This design was run with modified .lib files in place of the original ASAP7 PDK's. Gate delays, capacitances and power were changed (see the excerpt below), so these are not the results of the original ASAP7. The PDK's .lef, .gds and wire RC files are unchanged.

File: config.mk
export PLATFORM = asap7
export DESIGN_NAME = hnf_rxreq_lcrd_ctrl
export DESIGN_NICKNAME = d
export VERILOG_FILES = /design/src/rtl/hnf_rxreq_lcrd_ctrl.sv
export SDC_FILE = /design/constraint.sdc
export NUM_CORES = 1
export LEC_CHECK = 0
export ABC_AREA = 1
export ABC_CLOCK_PERIOD_IN_PS = 170
export BC_NLDM_LIB_FILES = /design/modified/asap7sc7p5t_AO_RVT_FF_nldm_211120.lib /design/modified/asap7sc7p5t_INVBUF_RVT_FF_nldm_220122.lib /design/modified/asap7sc7p5t_OA_RVT_FF_nldm_211120.lib /design/modified/asap7sc7p5t_SIMPLE_RVT_FF_nldm_211120.lib /design/modified/asap7sc7p5t_SEQ_RVT_FF_nldm_220123.lib
export BUFFER_PORTS_ARGS = -buffer_cell BUFx4_ASAP7_75t_R
export CAP_MARGIN = 30
export CORE_MARGIN = 1.5
export CORE_UTILIZATION = 50
export CORNER = BC
export CTS_CLUSTER_DIAMETER = 20
export DETAILED_ROUTE_END_ITERATION = 6
export GPL_TIMING_DRIVEN = 1
export PLACE_DENSITY = 0.74
export SYNTH_ARGS = -nofsm -noshare
export SYNTH_HDL_FRONTEND = slang
export SYNTH_SLANG_ARGS = --single-unit
File: constraint.sdc
# times in ps, capacitances in fF
create_clock -name clock -period 170 [get_ports clock]
set_clock_uncertainty 5 [all_clocks]
set_input_delay 8.5 -clock clock [delete_from_list [all_inputs] [get_ports clock]]
set_output_delay 8.5 -clock clock [all_outputs]
set_load 5 [all_outputs]
File: src/rtl/hnf_rxreq_lcrd_ctrl.sv
// CHI HNF RXREQ link-layer controller: receiver link activation handshake, L-credit
// issue gated by posq space, credit/occupancy tracking and sticky protocol-error flag.
module hnf_rxreq_lcrd_ctrl #(
   parameter  int unsigned NUM_CREDITS = 4,
   localparam int unsigned CW          = $clog2(NUM_CREDITS + 1)
) (
   input  logic          clock,
   input  logic          reset,
   input  logic          RXLINKACTIVEREQ,
   output logic          RXLINKACTIVEACK,
   input  logic          RXREQFLITV,
   input  logic          rxreq_flit_is_lcrdret,
   output logic          RXREQLCRDV,
   output logic          rxreq_recv_en,
   input  logic          rxreq_posq_pop,
   output logic [CW-1:0] lcrd_outstanding,
   output logic [CW-1:0] posq_occupancy,
   output logic          proto_err
);

   typedef enum logic [1:0] {StStop, StRun, StDeact} state_e;

   localparam logic [CW:0] MaxCnt = (CW+1)'(NUM_CREDITS);

   state_e        r_state, w_state_d;
   logic [CW-1:0] r_out, r_occ, w_out_d, w_occ_d;
   logic          r_lcrdv, w_lcrdv_d;
   logic          r_ack, r_err;
   logic          w_cons, w_recv, w_err_evt;
   logic [CW:0]   w_out_inc, w_occ_inc, w_out_net, w_occ_net, w_total;

   // Counter next-state; saturation at 0/NUM_CREDITS only matters on protocol errors.
   always_comb begin
      w_cons    = RXREQFLITV & (r_state != StStop);
      w_recv    = w_cons & ~rxreq_flit_is_lcrdret;
      w_err_evt = (RXREQFLITV & (r_state == StStop))
                | (RXREQFLITV & (r_out == '0) & ~r_lcrdv)
                | (rxreq_posq_pop & (r_occ == '0));
      w_out_inc = {1'b0, r_out} + {{CW{1'b0}}, r_lcrdv};
      w_occ_inc = {1'b0, r_occ} + {{CW{1'b0}}, w_recv};
      w_out_net = (w_cons && (w_out_inc == '0)) ? '0 : w_out_inc - {{CW{1'b0}}, w_cons};
      w_occ_net = (rxreq_posq_pop && (w_occ_inc == '0)) ? '0
                : w_occ_inc - {{CW{1'b0}}, rxreq_posq_pop};
      w_out_d   = (w_out_net > MaxCnt) ? MaxCnt[CW-1:0] : w_out_net[CW-1:0];
      w_occ_d   = (w_occ_net > MaxCnt) ? MaxCnt[CW-1:0] : w_occ_net[CW-1:0];
      w_total   = {1'b0, w_out_d} + {1'b0, w_occ_d};
   end

   always_comb begin
      w_state_d = r_state;
      unique case (r_state)
         StStop:  if (RXLINKACTIVEREQ)  w_state_d = StRun;
         StRun:   if (!RXLINKACTIVEREQ) w_state_d = StDeact;
         StDeact: if (w_out_d == '0)    w_state_d = StStop;
         default: w_state_d = StStop;
      endcase
      // Credits start only once ACK is already visible and stop on the edge leaving RUN.
      w_lcrdv_d = (r_state == StRun) && (w_state_d == StRun) && (w_total < MaxCnt);
   end

   always_ff @(posedge clock) begin
      if (reset) begin
         r_state <= StStop;
         r_out   <= '0;
         r_occ   <= '0;
         r_lcrdv <= 1'b0;
         r_ack   <= 1'b0;
         r_err   <= 1'b0;
      end else begin
         r_state <= w_state_d;
         r_out   <= w_out_d;
         r_occ   <= w_occ_d;
         r_lcrdv <= w_lcrdv_d;
         r_ack   <= (w_state_d != StStop);
         r_err   <= r_err | w_err_evt;
      end
   end

   assign RXLINKACTIVEACK  = r_ack;
   assign RXREQLCRDV       = r_lcrdv;
   assign rxreq_recv_en    = w_recv;
   assign lcrd_outstanding = r_out;
   assign posq_occupancy   = r_occ;
   assign proto_err        = r_err;

endmodule

File: asap7_excerpts/config.mk
# From asap7/config.mk (excerpt)
# A value set with ?= is a default, which the design's own settings replace.
export DONT_USE_CELLS          = *x1p*_ASAP7* *xp*_ASAP7*
export DONT_USE_CELLS          += SDF* ICG*
export PLACE_DENSITY ?= 0.60
export MIN_ROUTING_LAYER       ?= M2
export MIN_CLK_ROUTING_LAYER   ?= M4
export MAX_ROUTING_LAYER       ?= M7
File: asap7_excerpts/tech.lef
# From asap7/lef/asap7_tech_1x_201209.lef (excerpt)
LAYER M1
  TYPE ROUTING ;
  DIRECTION VERTICAL ;
  PITCH 0.036 ;
  WIDTH 0.018 ;
END M1
LAYER M2
  TYPE ROUTING ;
  DIRECTION HORIZONTAL ;
  WIDTH 0.018 ;
  PITCH 0.045 0.036 ;
END M2
LAYER M3
  TYPE ROUTING ;
  DIRECTION VERTICAL ;
  PITCH 0.036 ;
  WIDTH 0.018 ;
END M3
LAYER M4
  TYPE ROUTING ;
  DIRECTION HORIZONTAL ;
  PITCH 0.048 ;
  WIDTH 0.024 ;
END M4
LAYER M5
  TYPE ROUTING ;
  DIRECTION VERTICAL ;
  PITCH 0.048 ;
  WIDTH 0.024 ;
END M5
LAYER M6
  TYPE ROUTING ;
  DIRECTION HORIZONTAL ;
  PITCH 0.064 ;
  WIDTH 0.032 ;
END M6
LAYER M7
  TYPE ROUTING ;
  DIRECTION VERTICAL ;
  PITCH 0.064 ;
  WIDTH 0.032 ;
  TYPE ROUTING ;
  DIRECTION VERTICAL ;
END M7
# From asap7/lef/asap7sc7p5t_28_R_1x_220121a.lef (excerpt)
SITE asap7sc7p5t
  CLASS CORE ;
  SIZE 0.054 BY 0.270 ;
END asap7sc7p5t
File: asap7_excerpts/setRC.tcl
# From asap7/setRC.tcl (excerpt)
# kohm/um and fF/um, for estimates until the routed wires are extracted.
set_layer_rc -layer M2 -resistance 4.62311E-02 -capacitance 1.84542E-01
set_layer_rc -layer M3 -resistance 3.63251E-02 -capacitance 1.53955E-01
set_layer_rc -layer M4 -resistance 2.03083E-02 -capacitance 1.89434E-01
set_layer_rc -layer M5 -resistance 1.93005E-02 -capacitance 1.71593E-01
set_layer_rc -layer M6 -resistance 1.18619E-02 -capacitance 1.76146E-01
set_layer_rc -layer M7 -resistance 1.25311E-02 -capacitance 1.47030E-01
set_wire_rc -signal -resistance 3.23151E-02 -capacitance 1.73323E-01
set_wire_rc -clock -resistance 5.13971E-02 -capacitance 1.44549E-01
File: asap7_excerpts/modified/cells.lib
/* Modified .lib (not the original ASAP7 values) */
/* Excerpt of the modified library that the flow read. Cells: for some kinds of gate, the type with
   the most instances after synthesis of the first run. It also covers part of the worst setup path
   after synthesis of the first run. Delay tables are given for some arcs of that path, cut to the
   rows and columns near its slews and loads. Further tables are examples, with their first few
   index points only. All files have the units and conditions of the first. Everything else is left
   out. */
/* /design/modified/asap7sc7p5t_AO_RVT_FF_nldm_211120.lib (modified) */
library (asap7sc7p5t_AO_RVT_FF_nldm_211120) {
  delay_model : table_lookup;
  capacitive_load_unit (1,ff);
  leakage_power_unit : "1pW";
  time_unit : "1ps";
  voltage_unit : "1V";
  nom_voltage : 0.77;
  lu_table_template (delay_template_7x7_x1) {
    variable_1 : input_net_transition;
    variable_2 : total_output_net_capacitance;
  }
  cell (AOI21x1_ASAP7_75t_R) {
    area : 0.11664;
    leakage_power () {
      value : 141.387;
    }
    pin (Y) {
      direction : output;
      function : "(!A1 * !B) + (!A2 * !B)";
      timing () {
        related_pin : "A2";
        timing_sense : negative_unate;
        timing_type : combinational;
        cell_rise (delay_template_7x7_x1) {
          index_1 ("5, 10, 20");
          index_2 ("1.44, 2.88, 5.76");
          values ( \
            "6.60656, 9.19737, 14.3153", \
            "7.46396, 10.0526, 15.1681", \
            "8.93557, 11.734, 16.9001" \
          );
        }
      }
    }
    pin (A1) {
      direction : input;
      capacitance : 1.25219;
      rise_capacitance : 1.23551;
      fall_capacitance : 1.25219;
    }
    pin (A2) {
      direction : input;
      capacitance : 1.10067;
      rise_capacitance : 1.09973;
      fall_capacitance : 1.10067;
    }
    pin (B) {
      direction : input;
      capacitance : 1.25404;
      rise_capacitance : 1.25404;
      fall_capacitance : 1.25152;
    }
  }
}
/* /design/modified/asap7sc7p5t_INVBUF_RVT_FF_nldm_220122.lib (modified) */
library (asap7sc7p5t_INVBUF_RVT_FF_nldm_211120) {
  lu_table_template (delay_template_7x7_x1) {
    variable_1 : input_net_transition;
    variable_2 : total_output_net_capacitance;
  }
  power_lut_template (power_template_7x7_x1) {
    variable_1 : input_transition_time;
    variable_2 : total_output_net_capacitance;
  }
  cell (BUFx2_ASAP7_75t_R) {
    area : 0.0729;
    leakage_power () {
      value : 198.311;
    }
    pin (Y) {
      direction : output;
      function : "A";
      timing () {
        related_pin : "A";
        timing_sense : positive_unate;
        timing_type : combinational;
        cell_rise (delay_template_7x7_x1) {
          index_1 ("5, 10, 20");
          index_2 ("1.44, 2.88, 5.76");
          values ( \
            "12.9613, 15.2973, 19.4394", \
            "14.5188, 16.8487, 20.9934", \
            "17.2788, 19.5942, 23.7283" \
          );
        }
      }
    }
    pin (A) {
      direction : input;
      capacitance : 0.542419;
      rise_capacitance : 0.542419;
      fall_capacitance : 0.542104;
    }
  }
  cell (INVx1_ASAP7_75t_R) {
    area : 0.04374;
    leakage_power () {
      value : 57.4045;
    }
    pin (Y) {
      direction : output;
      function : "!A";
      timing () {
        related_pin : "A";
        timing_sense : negative_unate;
        timing_type : combinational;
        cell_rise (delay_template_7x7_x1) {
          index_1 ("5, 10");
          index_2 ("0.72, 1.44, 2.88");
          values ( \
            "3.24328, 4.47649, 6.89132", \
            "4.16623, 5.52662, 7.93057" \
          );
        }
      }
      internal_power () {
        related_pin : "A";
        rise_power (power_template_7x7_x1) {
          index_1 ("5, 10");
          index_2 ("0.72, 1.44");
          values ( \
            "0.154553, 0.159175", \
            "0.148808, 0.15159" \
          );
        }
      }
    }
    pin (A) {
      direction : input;
      capacitance : 0.55381;
      rise_capacitance : 0.553779;
      fall_capacitance : 0.55381;
    }
  }
}
/* /design/modified/asap7sc7p5t_OA_RVT_FF_nldm_211120.lib (modified) */
library (asap7sc7p5t_OA_RVT_FF_nldm_211120) {
  lu_table_template (delay_template_7x7_x1) {
    variable_1 : input_net_transition;
    variable_2 : total_output_net_capacitance;
  }
  cell (OAI21x1_ASAP7_75t_R) {
    area : 0.11664;
    leakage_power () {
      value : 181.318;
    }
    pin (Y) {
      direction : output;
      function : "(!A1 * !A2) + (!B)";
      timing () {
        related_pin : "A2";
        timing_sense : negative_unate;
        timing_type : combinational;
        cell_rise (delay_template_7x7_x1) {
          index_1 ("5, 10, 20");
          index_2 ("0.72, 1.44, 2.88");
          values ( \
            "4.19237, 5.22522, 7.25676", \
            "4.83832, 5.88583, 7.92638", \
            "5.84227, 7.03879, 9.24484" \
          );
        }
      }
    }
    pin (A1) {
      direction : input;
      capacitance : 1.27639;
      rise_capacitance : 1.27639;
      fall_capacitance : 1.26167;
    }
    pin (A2) {
      direction : input;
      capacitance : 1.11129;
      rise_capacitance : 1.10994;
      fall_capacitance : 1.11129;
    }
    pin (B) {
      direction : input;
      capacitance : 1.42026;
      rise_capacitance : 1.41962;
      fall_capacitance : 1.42026;
    }
  }
}
/* /design/modified/asap7sc7p5t_SIMPLE_RVT_FF_nldm_211120.lib (modified) */
library (asap7sc7p5t_SIMPLE_RVT_FF_nldm_250407) {
  lu_table_template (delay_template_7x7) {
    variable_1 : input_net_transition;
    variable_2 : total_output_net_capacitance;
  }
  power_lut_template (power_template_7x7) {
    variable_1 : input_transition_time;
    variable_2 : total_output_net_capacitance;
  }
  cell (AND2x2_ASAP7_75t_R) {
    area : 0.08748;
    cell_leakage_power : 123.376;
    leakage_power () {
      value : 123.376;
    }
    pin (Y) {
      direction : output;
      function : "(A * B)";
      timing () {
        related_pin : "A";
        timing_sense : positive_unate;
        timing_type : combinational;
        cell_rise (delay_template_7x7) {
          index_1 ("5, 10");
          index_2 ("1.44, 2.88, 5.76");
          values ( \
            "11.288, 13.2209, 16.5551", \
            "12.0415, 13.9725, 17.3023" \
          );
        }
      }
    }
    pin (A) {
      direction : input;
      capacitance : 0.537251;
      rise_capacitance : 0.537251;
      fall_capacitance : 0.526524;
    }
    pin (B) {
      direction : input;
      capacitance : 0.54816;
      rise_capacitance : 0.547332;
      fall_capacitance : 0.54816;
    }
  }
  cell (NAND2x1_ASAP7_75t_R) {
    area : 0.08748;
    cell_leakage_power : 109.534;
    leakage_power () {
      value : 109.534;
    }
    pin (Y) {
      direction : output;
      function : "(!A) + (!B)";
    }
    pin (A) {
      direction : input;
      capacitance : 0.744496;
      rise_capacitance : 0.744496;
      fall_capacitance : 0.721264;
    }
    pin (B) {
      direction : input;
      capacitance : 0.745579;
      rise_capacitance : 0.744469;
      fall_capacitance : 0.745579;
    }
  }
  cell (NAND2x2_ASAP7_75t_R) {
    area : 0.1458;
    pin (Y) {
      direction : output;
      function : "(!A) + (!B)";
      timing () {
        related_pin : "B";
        timing_sense : negative_unate;
        timing_type : combinational;
        cell_fall (delay_template_7x7) {
          index_1 ("10, 20");
          index_2 ("2.88, 5.76");
          values ( \
            "5.0764, 6.95869", \
            "6.26684, 8.67014" \
          );
        }
      }
    }
    pin (A) {
      direction : input;
      capacitance : 1.44837;
      rise_capacitance : 1.44837;
      fall_capacitance : 1.40497;
    }
    pin (B) {
      direction : input;
      capacitance : 1.53301;
      rise_capacitance : 1.53039;
      fall_capacitance : 1.53301;
    }
  }
  cell (NOR2x1_ASAP7_75t_R) {
    area : 0.08748;
    cell_leakage_power : 48.6253;
    leakage_power () {
      value : 48.6253;
    }
    pin (Y) {
      direction : output;
      function : "(!A * !B)";
      internal_power () {
        related_pin : "B";
        rise_power (power_template_7x7) {
          index_1 ("5, 10");
          index_2 ("0.72, 1.44, 2.88");
          values ( \
            "0.641055, 0.65587, 0.667785", \
            "0.624583, 0.636869, 0.65306" \
          );
        }
      }
    }
    pin (A) {
      direction : input;
      capacitance : 0.81708;
      rise_capacitance : 0.789563;
      fall_capacitance : 0.81708;
    }
    pin (B) {
      direction : input;
      capacitance : 0.828143;
      rise_capacitance : 0.828143;
      fall_capacitance : 0.826673;
    }
  }
  cell (NOR2x2_ASAP7_75t_R) {
    area : 0.1458;
    pin (Y) {
      direction : output;
      function : "(!A * !B)";
      timing () {
        related_pin : "B";
        timing_sense : negative_unate;
        timing_type : combinational;
        cell_rise (delay_template_7x7) {
          index_1 ("5, 10");
          index_2 ("1.44, 2.88, 5.76, 11.52");
          values ( \
            "3.47139, 4.59962, 6.77017, 11.0319", \
            "4.2638, 5.46032, 7.64034, 11.9162" \
          );
        }
      }
    }
    pin (A) {
      direction : input;
      capacitance : 1.58123;
      rise_capacitance : 1.52909;
      fall_capacitance : 1.58123;
    }
    pin (B) {
      direction : input;
      capacitance : 1.66993;
      rise_capacitance : 1.66993;
      fall_capacitance : 1.66677;
    }
  }
  cell (OR4x1_ASAP7_75t_R) {
    area : 0.10206;
    cell_leakage_power : 146.824;
    leakage_power () {
      value : 146.824;
    }
    pin (Y) {
      direction : output;
      function : "(A) + (B) + (C) + (D)";
      timing () {
        related_pin : "A";
        timing_sense : positive_unate;
        timing_type : combinational;
        cell_rise (delay_template_7x7) {
          index_1 ("5, 10, 20");
          index_2 ("0.72, 1.44");
          values ( \
            "5.73939, 6.92442", \
            "6.55945, 7.7459", \
            "7.68987, 8.89998" \
          );
        }
      }
    }
    pin (A) {
      direction : input;
      capacitance : 0.551821;
      rise_capacitance : 0.551821;
      fall_capacitance : 0.550519;
    }
    pin (B) {
      direction : input;
      capacitance : 0.515462;
      rise_capacitance : 0.505801;
      fall_capacitance : 0.515462;
    }
    pin (C) {
      direction : input;
      capacitance : 0.514361;
      rise_capacitance : 0.503719;
      fall_capacitance : 0.514361;
    }
    pin (D) {
      direction : input;
      capacitance : 0.529572;
      rise_capacitance : 0.518003;
      fall_capacitance : 0.529572;
    }
  }
  cell (XOR2x1_ASAP7_75t_R) {
    area : 0.17496;
    cell_leakage_power : 161.675;
    leakage_power () {
      value : 161.675;
    }
    pin (Y) {
      direction : output;
      function : "(A * !B) + (!A * B)";
      timing () {
        related_pin : "A";
        timing_sense : non_unate;
        timing_type : combinational;
        cell_rise (delay_template_7x7) {
          index_1 ("5, 10, 20");
          index_2 ("0.72, 1.44, 2.88");
          values ( \
            "5.67923, 7.05761, 9.72494", \
            "6.47028, 7.85494, 10.5427", \
            "7.69313, 9.29354, 12.1646" \
          );
        }
      }
    }
    pin (A) {
      direction : input;
      capacitance : 1.24133;
      rise_capacitance : 1.24133;
      fall_capacitance : 1.23202;
    }
    pin (B) {
      direction : input;
      capacitance : 1.23875;
      rise_capacitance : 1.23875;
      fall_capacitance : 1.19393;
    }
  }
}
/* /design/modified/asap7sc7p5t_SEQ_RVT_FF_nldm_220123.lib (modified) */
library (asap7sc7p5t_SEQ_RVT_FF_nldm_220123) {
  lu_table_template (delay_template_7x7) {
    variable_1 : input_net_transition;
    variable_2 : total_output_net_capacitance;
  }
  power_lut_template (passive_power_template_7x1) {
    variable_1 : input_transition_time;
  }
  cell (DFFHQNx1_ASAP7_75t_R) {
    area : 0.2916;
    leakage_power () {
      value : 192.893;
    }
    pin (QN) {
      direction : output;
      function : "IQN";
      timing () {
        related_pin : "CLK";
        timing_sense : non_unate;
        timing_type : rising_edge;
        cell_fall (delay_template_7x7) {
          index_1 ("5, 10");
          index_2 ("1.44, 2.88, 5.76, 11.52");
          values ( \
            "31.1364, 36.162, 43.8702, 56.7267", \
            "32.4659, 37.4926, 45.2, 58.0437" \
          );
        }
      }
    }
    pin (CLK) {
      direction : input;
      capacitance : 0.422828;
      rise_capacitance : 0.419134;
      fall_capacitance : 0.422828;
      internal_power () {
        when : "(!D * !QN)";
        fall_power (passive_power_template_7x1) {
          index_1 ("5, 10, 20");
          values ( \
            "1.01461, 1.00642, 0.999135" \
          );
        }
      }
    }
    pin (D) {
      direction : input;
      capacitance : 0.503293;
      rise_capacitance : 0.503293;
      fall_capacitance : 0.501597;
    }
    ff (IQN,IQNN) {
      clocked_on : "CLK";
      next_state : "!D";
    }
  }
}
(results with the modified .lib)
# The excerpt's cells in the synthesized netlist of the first run
[synth_cells_by_type]
columns = ["lib_cell", "n", "total_area_um2"]
rows = [
  ["INVx1", 20, 0.875],
  ["NOR2x1", 19, 1.662],
  ["DFFHQNx1", 11, 3.208],
  ["NAND2x1", 10, 0.875],
  ["OAI21x1", 6, 0.700],
  ["NOR2x2", 5, 0.729],
  ["OR4x1", 4, 0.408],
  ["AOI21x1", 3, 0.350],
  ["XOR2x1", 2, 0.350],
  ["NAND2x2", 2, 0.292],
  ["AND2x2", 2, 0.175],
  ["BUFx2", 1, 0.073],
  ["other types (11)", 17, 2.100],
  ["all cells", 102, 11.795],
]

# Cell delays on the worst setup path before layout of the first run
# No wires, ideal clock.
[synth_launch]
kind = "register to register"
launch_clock_arrival_ps = 0.0
[synth_arcs]
columns = ["lib_cell", "arc", "edge_in_out", "input_transition_ps", "output_load_fF", "cell_delay_ps", "out_arrival_ps"]
rows = [
  ["DFFHQNx1", "CLK to QN", "rise to fall", 0.0, 3.28, 35.9, 35.9],
  ["NAND2x2", "B to Y", "fall to rise", 23.2, 3.09, 8.7, 44.6],
  ["NAND2x2", "B to Y", "rise to fall", 10.6, 3.39, 5.5, 50.1],
  ["NOR2x2", "B to Y", "fall to rise", 7.2, 6.67, 7.8, 57.9],
  ["NOR2x2", "B to Y", "rise to fall", 13.1, 1.94, 4.8, 62.7],
  ["OAI21x1", "A2 to Y", "fall to rise", 6.6, 2.51, 6.9, 69.7],
  ["NOR2x1", "A to Y", "rise to fall", 11.4, 1.10, 5.6, 75.3],
  ["AOI21x1", "A2 to Y", "fall to rise", 6.2, 3.76, 11.0, 86.2],
  ["OAI21x1", "B to Y", "rise to fall", 19.3, 0.98, 5.7, 91.9],
  ["NAND3x1", "A to Y", "fall to rise", 6.7, 1.90, 6.9, 98.8],
  ["NOR3x1", "A to Y", "rise to fall", 13.3, 1.67, 6.5, 105.3],
  ["NOR2x2", "B to Y", "fall to rise", 9.5, 0.50, 3.4, 108.7],
]
[synth_path_end]
t_arrival_ps = 108.7
t_required_ps = 152.2
setup_slack_ps = 43.5

(results with the modified .lib)
==> results.ini, run 1 <==
[setup_path]
critPathKind = register to register
crit_fanout = 4
setup.worst_path.start_class = register
critical_path.max_stage_delay_ps = 41
cp_top_family = simple AND/OR/NAND/NOR gates
end_kind = register
path_buf_inv = 0
crit_chain = NAND2x2 -> NAND3x1 -> NOR2x2 -> OAI21x1 -> NOR2x1 -> AOI21x1 -> OAI21x1 -> NAND3x1 -> NOR3x1 -> NOR2x2
worstPathRequired_ps = 188
crit_arrival_ps = 147
r2r_setup_slack_ps = 41
cp_slowest_cell = DFFHQNx1

[timing]
hold_viol_final = 0
fin_setup_tns_ps = 0
finalCritPeriodShare_pct = 75.90
relSlewSlack_pct = 88.84
rsz0062_at_grt = no
finalSetupViolCount = 0
worst_slack_ps = 40.97
tightest_slew_ps = 35.73
maxSlewViolCount = 0
fin_crit_ps = 129.0
max_freq_ghz = 7.750

[floorplan]
core_area_um2 = 22.06
placementRows = 17
die_x_um = 7.856
die_area_um2 = 61.72
die_y_um = 7.856
ios = 16
start_util_pct = 53.47

[status]
status = complete, no violations

[power_and_ir_drop]
power.internal_uw = 218.4
powerDensity_nw_per_um2 = 19890
power_switching_uw = 76.53
power_frac_comb_pct = 28.0
seqPwrFrac_pct = 50.5
switching_share_pct = 25.95
power_leakage_uw = 0.01464
p_clk_share_pct = 21.5
ir_drop_uv = 5083

[cts]
cts-root-buf = BUFx2
cts_setup_buffers = 0
clk_pin_slew_worst_paths_ps = 14
clkLatencyLatePin_ps = 29
cts_sinks = 11
cts_tree = done
clockBufferDepth = 2
numCtsBuffers = 3
h-tree-depth = 1

[placement]
hpwl_um = 165.1
dp.cells = 150
io_buffers = 15
gp_congestion = 0.4965
place_ws_ps = 37.09
placed_area_um2 = 14.24

[synth]
yosysWarningCount = 1
syn_nets = 108
synth_seq_cells = 11
seq_area_frac_synth_pct = 27.19
synth_area_per_cell_um2 = 0.1156
synth_cell_types = 23
synth_area_leaders = DFFHQNx1, NOR2x1, INVx1
yosys.area.top_type = DFFHQNx1
synthCells = 102
syn_area_um2 = 11.80
yosysTopAreaCellShare_pct = 27.19

[global_route]
grt_pass1_wl_um = 305
grt_pass1_vias = 753
grt_usage_pct = 3.971
overflow = 0
grt_max_degree = 11

[drt]
vias = 804
wirelength_m2_um = 81
first_iter_violations = 1
viasPerCell = 5.089
drc_errors = 0
postRouteAntennaNets = 0
routedWlPerCell_um = 1.184
drtPass1Iterations = 2
dr_wl_m4_um = 17
routed_wl_um = 187
wl_m3_um = 81

[flow_run]
drv_cap = 0

[finish]
final_cell_mix = INVx1, NOR2x1, BUFx4
area_growth_pct = 25.71
antenna_cells = 0
fillers = 125
layout.cells.non_filler = 158
final_area_um2 = 14.83
drive_gt1_share_pct = 32.26
final_common_cell = INVx1
nNetsFinal = 131

[worst_hold_path]
hold_class = input port to register

[final cells by class]
type / instances / area [um2] / share of cell area [%]
multi-input cells: 68 / 7.523 / 50.74
flip-flops and latches: 11 / 3.208 / 21.63
repair buffers: 19 / 1.823 / 12.29
inverters: 22 / 0.9914 / 6.686
well taps: 34 / 0.9914 / 6.686
clock buffers: 4 / 0.2916 / 1.967
[stage by stage]
| stage | utilization [%] | total power (uW) | hold WS [ps] |
|---|---|---|---|
| after global placement | 64.57 | 233.4 | 21.07 |
| after floorplan | - | 215.6 | 3.689 |
| after global routing | 67.22 | 301.9 | 0.9898 |
| after CTS | 66.89 | 295.1 | 0.3327 |
| final | 67.22 | 295.0 | 1.846 |
| after detailed placement | 64.57 | 233.7 | 20.95 |
[state kept, by name (all words and copies together) (netlist names)]
| signal | count |
|---|---|
| r_state | 2 |
| lcrd_outstanding | 3 |
| posq_occupancy | 3 |
| RXLINKACTIVEACK | 1 |
| RXREQLCRDV | 1 |
| proto_err | 1 |
[cells by family (layout without fill, tap and decap cells)]
kind of cell    count (synthesis)  after routing  synth area share, %
flops                          11             11                27.19
compound gates                 14             14                13.60
buf+inv                        23             45                9.023
simple gates                   51             51                45.86
xor+xnor                        3              3                4.326
[path summary, 6_finish.rpt]
kind,start,endpoint,depth (start not counted)
setup / recovery,r_state[0]$_SDFF_PP0_,RXREQLCRDV$_SDFF_PP0_,10
hold / removal,RXLINKACTIVEREQ,r_state[0]$_SDFF_PP0_,4
setup reg to reg,r_state[0]$_SDFF_PP0_,RXREQLCRDV$_SDFF_PP0_,10
hold reg to reg,r_state[1]$_SDFF_PP0_,r_state[0]$_SDFF_PP0_,2
[cells in the mapped netlist (all sizes together)]
library cell	number
NAND2	12
NOR2	24
OA21	2
XOR2	3
OAI21	6
NOR3	4
AND3	1
BUF	1
OA211	1
INV	22
AOI22	1
DFFHQN	11
AOI21	3
AO21	1
OR3	1
OR2	1
AND2	2
OR4	4
NAND3	2
[repair_timing]
item                      in CTS  in global routing
hold endpoints to repair      10                  1
resized for setup              0                  0
hold buffers                   3                  1
[power groups by stage]
| stage | Clock (uW) | Combinational [uW] | Sequential [uW] |
|---|---|---|---|
| after floorplan | 0 | 62.8 | 153 |
| after global placement | 0 | 80.3 | 153 |
| after detailed placement | 0 | 80.5 | 153 |
| after CTS | 63.6 | 82.5 | 149 |
| after global routing | 67.1 | 85.7 | 149 |
| final | 63.6 | 82.5 | 149 |
[tightest hold or removal path: stages]
cell	delay, ps
BUFx2	10
BUFx4	17
NAND2x1	6
NOR2x1	4
[routing by layer]
metal | GRT usage, % | share of wire, %
M7 | 0 | 0
M6 | 0 | 0
M5 | 1.120 | 3.2
M4 | 1.927 | 9.1
M3 | 7.132 | 43
M2 | 9.290 | 43
(Power assumes the default switching activity.)
==> inputs of run 2 (changes only) <==
--- a/config.mk
+++ b/config.mk
@@ -5,8 +5,8 @@
 export SDC_FILE = /design/constraint.sdc
 export NUM_CORES = 1
 export LEC_CHECK = 0
-export ABC_AREA = 1
-export ABC_CLOCK_PERIOD_IN_PS = 170
+export ABC_AREA = 0
+export ABC_CLOCK_PERIOD_IN_PS = 125
 export BC_NLDM_LIB_FILES = /design/modified/asap7sc7p5t_AO_RVT_FF_nldm_211120.lib /design/modified/asap7sc7p5t_INVBUF_RVT_FF_nldm_220122.lib /design/modified/asap7sc7p5t_OA_RVT_FF_nldm_211120.lib /design/modified/asap7sc7p5t_SIMPLE_RVT_FF_nldm_211120.lib /design/modified/asap7sc7p5t_SEQ_RVT_FF_nldm_220123.lib
 export BUFFER_PORTS_ARGS = -buffer_cell BUFx4_ASAP7_75t_R
 export CAP_MARGIN = 30
==> constraint.sdc (replaced) <==
# times in ps, capacitances in fF
create_clock -name clock -period 125 [get_ports clock]
set_clock_uncertainty 5 [all_clocks]
set_input_delay 6.25 -clock clock [delete_from_list [all_inputs] [get_ports clock]]
set_output_delay 6.25 -clock clock [all_outputs]
set_load 5 [all_outputs]
(results with the modified .lib)
==> run 2 against run 1 <==
  * The run now ends with negative setup slack unresolved
  * Critical path depth fell by 4
  * Utilization up 7.0 points
  * Die area decreased by 2.5%
  * Wire length increased by 22%
  * First-iteration DRC count grew to 29 times the previous value
  * Combinational power is 16% lower
  * Critical endpoint unchanged
  * Largest cell class unchanged
==> results.ini, run 2 <==
[synth]
seq_area_frac_synth_pct = 28.31  ; was 27.19%
synth.most_common_cell = INVx1  ; unchanged
synthCells = 95  ; was 102
synth_flop_cell = DFFHQNx1  ; unchanged
yosys.area.top_type = DFFHQNx1  ; unchanged
yosysTopAreaCellShare_pct = 28.31  ; was 27.19%
syn_area_um2 = 11.33  ; was 11.80 um2
synth_cell_types = 28  ; was 23
syn_nets = 101  ; was 108
synth_area_leaders = DFFHQNx1, AND3x1, INVx1  ; was DFFHQNx1, NOR2x1, INVx1
synth_area_per_cell_um2 = 0.1193  ; was 0.1156 um2
async_flop_share_pct = 0  ; unchanged
yosysWarningCount = 1  ; unchanged
synth_seq_cells = 11  ; unchanged
synth_common_cells = INVx1, DFFHQNx1, AND3x1  ; was INVx1, NOR2x1, DFFHQNx1

[global_route]
grt_pass1_wl_um = 387  ; was 305 um
grt_max_degree = 9  ; was 11
grt_usage_pct = 4.924  ; was 3.971%
overflow = 0  ; unchanged
grt_pass1_vias = 938  ; was 753

[setup_path]
worstPathRequired_ps = 143  ; was 188 ps
end_kind = register  ; unchanged
crit_fanout = 6  ; was 4
setup.worst_path.start_class = register  ; unchanged
cp_slowest_cell = DFFHQNx2  ; was DFFHQNx1
crit_arrival_ps = 154  ; was 147 ps
crit_chain = NAND2x2 -> AND2x4 -> AND3x1 -> OA22x2 -> AND4x1 -> AND4x2  ; was NAND2x2 -> NAND3x1 -> NOR2x2 -> OAI21x1 -> NOR2x1 -> AOI21x1 -> OAI21x1 -> NAND3x1 -> NOR3x1 -> NOR2x2
critical_path.max_stage_delay_ps = 41  ; about the same
critPathKind = register to register  ; unchanged

[power_and_ir_drop]
ir_drop_uv = 7000  ; was 5083 uV
power.internal_uw = 320.2  ; was 218.4 uW
power_switching_uw = 76.11  ; was 76.53 uW
seqPwrFrac_pct = 48.8  ; was 50.5%
power_leakage_uw = 0.02209  ; was 0.01464 uW
power_frac_comb_pct = 17.4  ; was 28.0%
powerDensity_nw_per_um2 = 24760  ; was 19890 nW/um2
p_clk_share_pct = 33.8  ; was 21.5%
fin_total_pwr_uw = 396.3  ; was 295.0 uW
switching_share_pct = 19.21  ; was 25.95%

[floorplan]
die_x_um = 7.759  ; was 7.856 um
ios = 16  ; unchanged
die_area_um2 = 60.20  ; was 61.72 um2
start_util_pct = 52.54  ; was 53.47%
core_area_um2 = 21.56  ; was 22.06 um2
placementRows = 17  ; unchanged
die_y_um = 7.759  ; was 7.856 um

[timing]
finalCritPeriodShare_pct = 108.6  ; was 75.90%
worst_slack_ps = -10.73  ; was 40.97 ps
rsz0062_at_grt = yes  ; was no
finalSetupViolCount = 6  ; was 0
max_freq_ghz = 7.368  ; was 7.750 GHz
relSlewSlack_pct = 87.94  ; was 88.84%
fin_crit_ps = 135.7  ; was 129.0 ps
tightest_slew_ps = 38.59  ; was 35.73 ps
hold_viol_final = 0  ; unchanged
maxSlewViolCount = 0  ; unchanged

[cts]
cts-root-buf = BUFx2  ; unchanged
cts_sinks = 11  ; unchanged
clockBufferDepth = 2  ; unchanged
numCtsBuffers = 3  ; unchanged
cts_tree = done  ; unchanged
h-tree-depth = 1  ; unchanged
clkLatencyLatePin_ps = 29  ; about the same
clk_pin_slew_worst_paths_ps = 14  ; about the same

[finish]
final_cell_mix = BUFx4, INVx1, BUFx3  ; was INVx1, NOR2x1, BUFx4
seq_area_um2 = 3.251  ; was 3.208 um2
fillers = 113  ; was 125
final_common_cell = BUFx4  ; was INVx1
antenna_cells = 0  ; unchanged
area_growth_pct = 41.31  ; was 25.71%
nNetsFinal = 136  ; was 131
drive_gt1_share_pct = 50.39  ; was 32.26%
multiInputGateArea_um2 = 7.217  ; was 7.523 um2
layout.cells.non_filler = 163  ; was 158

[drt]
drtPass1Iterations = 2  ; unchanged
routed_wl_um = 228  ; was 187 um
postRouteAntennaNets = 0  ; unchanged
drc_errors = 0  ; unchanged
first_iter_violations = 29  ; was 1
routedWlPerCell_um = 1.399  ; was 1.184 um
vias = 938  ; was 804
viasPerCell = 5.755  ; was 5.089

[status]
status = finished with violations  ; was complete, no violations
violations = negative setup slack

[placement]
gp_congestion = 0.4873  ; was 0.4965
hpwl_um = 190.7  ; was 165.1 um
io_buffers = 15  ; unchanged
place_ws_ps = -17.92  ; was 37.09 ps
dp.cells = 154  ; was 150

[flow_run]
drv_cap = 0  ; unchanged

[worst_hold_path]
hold_class = input port to register  ; unchanged

==> run 2: final timing paths <==
kind | startpoint | end | slack, ps | depth (start not counted)
min reg2reg | proto_err$_SDFF_PP0_ | proto_err$_SDFF_PP0_ | 39 | 3
max reg2reg | r_state[1]$_SDFF_PP0_ | RXREQLCRDV$_SDFF_PP0_ | -11 | 6
max | r_state[1]$_SDFF_PP0_ | RXREQLCRDV$_SDFF_PP0_ | -11 | 6
min | RXLINKACTIVEREQ | r_state[1]$_SDFF_PP0_ | 0.9 | 4
==> run 2: power groups by stage <==
stage	registers (uW)	clock network, uW	logic (uW)
final	193	134	69.0
after CTS	193	135	68.9
after global routing	193	139	71.4
after floorplan	198	0	45.3
after detailed placement	199	0	63.5
after global placement	199	0	62.8
==> run 2: stage by stage <==
step	hold WS [ps]	setup TNS (ps)	area, um2	util (%)
final	0.9470	-23.85	16.01	74.24
after detailed placement	18.22	-40.63	14.68	68.09
after global routing	0.7576	-42.53	16.01	74.24
after CTS	0.5209	-23.43	15.94	73.90
after global placement	18.19	-33.94	14.68	68.09
after floorplan	1.099	-33.13	11.34	-
==> run 2: cell type report <==
class,count,area share (%)
Multi-Input combinational cell,64,45.08
Timing Repair Buffer,36,21.77
Sequential cell,11,20.31
Tap cell,34,6.193
Inverter,14,3.825
Clock buffer,4,2.823
==> run 2: kinds of logic after synthesis <==
kind of cell / synth area share [%]
AO/OA/AOI/OAI: 22.14
XOR/XNOR: 1.416
adder cells (fa/ha/maj): 1.158
buffers and inverters: 10.55
flip-flops: 28.31
AND/OR/NAND/NOR: 36.42
==> run 2: per-layer routing <==
layer / up-vias / track usage (%) / routed length [um]
M6: 0 / 0 / 0
M7: - / 0 / 0
M3: 32 / 10.54 / 118
M5: 0 / 1.553 / 7
M4: 10 / 1.457 / 14
M1: 396 / - / -
M2: 500 / 10.18 / 88
==> run 2: what timing repair did <==
| item | 4_1_cts | 5_1_grt |
|---|---|---|
| setup buffers | 1 | 0 |
| pin swaps | 9 | 2 |
| hold endpoints to repair | 10 | 0 |
| resized for setup | 6 | 2 |
| setup endpoints to repair | 6 | 8 |
| hold buffers | 4 | 0 |
==> run 2: critical path: cells and delay by family (launching register included) <==
| kind | cells | cell delay, ps |
|---|---|---|
| compound gates | 1 | 10 |
| flops | 1 | 41 |
| simple gates | 5 | 73 |
==> inputs of run 3 (changes only) <==
--- a/config.mk
+++ b/config.mk
@@ -6,17 +6,18 @@
 export NUM_CORES = 1
 export LEC_CHECK = 0
 export ABC_AREA = 0
-export ABC_CLOCK_PERIOD_IN_PS = 125
+export ABC_CLOCK_PERIOD_IN_PS = 110
 export BC_NLDM_LIB_FILES = /design/modified/asap7sc7p5t_AO_RVT_FF_nldm_211120.lib /design/modified/asap7sc7p5t_INVBUF_RVT_FF_nldm_220122.lib /design/modified/asap7sc7p5t_OA_RVT_FF_nldm_211120.lib /design/modified/asap7sc7p5t_SIMPLE_RVT_FF_nldm_211120.lib /design/modified/asap7sc7p5t_SEQ_RVT_FF_nldm_220123.lib
 export BUFFER_PORTS_ARGS = -buffer_cell BUFx4_ASAP7_75t_R
 export CAP_MARGIN = 30
 export CORE_MARGIN = 1.5
-export CORE_UTILIZATION = 50
+export CORE_UTILIZATION = 49
 export CORNER = BC
 export CTS_CLUSTER_DIAMETER = 20
 export DETAILED_ROUTE_END_ITERATION = 6
 export GPL_TIMING_DRIVEN = 1
-export PLACE_DENSITY = 0.74
+export PLACE_DENSITY = 0.75
+export SKIP_CTS_REPAIR_TIMING = 1
 export SYNTH_ARGS = -nofsm -noshare
 export SYNTH_HDL_FRONTEND = slang
 export SYNTH_SLANG_ARGS = --single-unit
==> constraint.sdc (replaced) <==
# times in ps, capacitances in fF
create_clock -name clock -period 110 [get_ports clock]
set_clock_uncertainty 5 [all_clocks]
set_input_delay 5.5 -clock clock [delete_from_list [all_inputs] [get_ports clock]]
set_output_delay 5.5 -clock clock [all_outputs]
set_load 5 [all_outputs]
(results with the modified .lib)
==> run 3 against run 2 <==
  * The flow still finishes with violations (negative setup slack)
  * Wire length shrank 2.2%
  * Flip-flop and latch count is the same
  * Non-clock buffer count grew 3
  * Highest routed layer unchanged
==> results.ini, run 3 (synthesis gave the netlist of run 2 again) <==
[setup_path]
worstPathRequired_ps = 127  ; was 143 ps
end_kind = register  ; unchanged
cp_top_family = simple AND/OR/NAND/NOR gates  ; unchanged
crit_arrival_ps = 153  ; was 154 ps
crit_fanout = 6  ; unchanged
critPathKind = register to register  ; unchanged
critical_path.max_stage_delay_ps = 40  ; was 41 ps
setup.worst_path.start_class = register  ; unchanged
path_buf_inv = 0  ; unchanged
crit_chain = NAND2x2 -> AND3x4 -> OR4x2 -> AND3x4 -> AO211x2 -> AND4x2  ; was NAND2x2 -> AND2x4 -> AND3x1 -> OA22x2 -> AND4x1 -> AND4x2
cp_slowest_cell = DFFHQNx2  ; unchanged
timing.critical_path.mode_cell = AND3x4

[drt]
drc_errors = 0  ; unchanged
vias = 935  ; was 938
drtPass1Iterations = 2  ; unchanged
viasPerCell = 5.633  ; was 5.755
routed_wl_um = 223  ; was 228 um
postRouteAntennaNets = 0  ; unchanged
routedWlPerCell_um = 1.343  ; was 1.399 um
first_iter_violations = 27  ; was 29

[timing]
hold_viol_final = 0  ; unchanged
maxSlewViolCount = 0  ; unchanged
relSlewSlack_pct = 89.26  ; was 87.94%
tightest_slew_ps = 34.36  ; was 38.59 ps
finalSetupViolCount = 14  ; was 6
max_freq_ghz = 7.358  ; was 7.368 GHz
rsz0062_at_grt = yes  ; unchanged
fin_crit_ps = 135.9  ; was 135.7 ps
worst_slack_ps = -25.91  ; was -10.73 ps
finalCritPeriodShare_pct = 123.6  ; was 108.6%
holdWs_ps = 1.159  ; was 0.9470 ps

[global_route]
grt_pass1_wl_um = 347  ; was 387 um
grt_pass1_vias = 887  ; was 938
overflow = 0  ; unchanged
grt_usage_pct = 4.354  ; was 4.924%
grt_max_degree = 9  ; unchanged

[floorplan]
ios = 16  ; unchanged
placementRows = 17  ; unchanged
die_y_um = 7.808  ; was 7.759 um
start_util_pct = 51.94  ; was 52.54%
core_area_um2 = 21.81  ; was 21.56 um2
die_area_um2 = 60.96  ; was 60.20 um2
die_x_um = 7.808  ; was 7.759 um

[flow_run]
drv_cap = 0  ; unchanged

[power_and_ir_drop]
power_leakage_uw = 0.02345  ; was 0.02209 uW
ir_drop_uv = 7119  ; was 7000 uV
powerDensity_nw_per_um2 = 24230  ; was 24760 nW/um2
fin_total_pwr_uw = 397.8  ; was 396.3 uW

[cts]
cts_tree = done  ; unchanged
numCtsBuffers = 3  ; unchanged
clkLatencyLatePin_ps = 28  ; was 29 ps
cts-root-buf = BUFx2  ; unchanged
cts_sinks = 11  ; unchanged
clk_pin_slew_worst_paths_ps = 13  ; was 14 ps
clockBufferDepth = 2  ; unchanged
h-tree-depth = 1  ; unchanged

[finish]
drive_gt1_share_pct = 55.30  ; was 50.39%
area_growth_pct = 44.91  ; was 41.31%
nNetsFinal = 139  ; was 136
final_common_cell = BUFx3  ; was BUFx4
final_cell_mix = BUFx3, INVx1, BUFx4  ; was BUFx4, INVx1, BUFx3
antenna_cells = 0  ; unchanged

[placement]
io_buffers = 15  ; unchanged
hpwl_um = 178.4  ; was 190.7 um
gp_congestion = 0.4834  ; was 0.4873

[worst_hold_path]
hold_class = input port to register  ; unchanged

[status]
status = finished with violations  ; unchanged
violations = negative setup slack  ; unchanged

-- run 3: changes by cell type in the layout (fill, tap and decap cells not counted), moves of 2 or more --
cell and delta:
INVx1 -4, BUFx4f +2, INVx2 +4, BUFx4 -5
BUFx6f +4, BUFx3 +3
-- run 3: layout make-up --
cell class	count	area [um2]
clock buffers	4	0.2916
multi-input cells	64	7.217
repair buffers	39	3.980
well taps	34	0.9914
inverters	14	0.6707
flip-flops and latches	11	3.266
fillers	119	5.395
-- run 3: final timing paths --
path / slack (ps) / cells after the start / to / start
max reg2reg: -26 / 6 / RXREQLCRDV$_SDFF_PP0_ / r_state[1]$_SDFF_PP0_
min: 1 / 4 / r_state[1]$_SDFF_PP0_ / RXLINKACTIVEREQ
max: -26 / 6 / RXREQLCRDV$_SDFF_PP0_ / r_state[1]$_SDFF_PP0_
min reg2reg: 38 / 3 / proto_err$_SDFF_PP0_ / proto_err$_SDFF_PP0_
-- run 3: stage by stage --
| step | utilization, % | instance area [um2] | setup WS (ps) | setup TNS [ps] | std cells |
|---|---|---|---|---|---|
| finish | 75.27 | 16.42 | -25.91 | -166.3 | 166 |
| global route | 75.27 | 16.42 | -27.28 | -203.2 | 166 |
| CTS | 70.19 | 15.31 | -29.16 | -204.7 | 161 |
| detailed placement | 68.85 | 15.02 | -33.05 | -160.5 | 157 |
| global placement | 68.85 | 15.02 | -30.46 | -147.7 | 157 |
| floorplan | - | 11.36 | -45.19 | -114.8 | 95 |
-- run 3: worst reg2reg max path, stage by stage (launching register included) --
cell	delay [ps]
DFFHQNx2	40
NAND2x2	11
AND3x4	18
OR4x2	8
AND3x4	15
AO211x2	14
AND4x2	19
-- run 3: power breakdown --
group          switching [uW]  leakage (uW)  internal, uW
combinational            36.8        0.0205          47.1
sequential               3.61       0.00252           216
clock                    42.0      0.000397          51.9
total                    82.4        0.0235           315
-- run 3: layer usage --
metal	wire length [um]	track usage [%]	vias to the layer above
M4	15	1.583	14
M7	0	0	-
M3	112	8.591	29
M6	0	0	0
M1	-	-	402
M2	88	9.466	490
M5	7	1.540	0
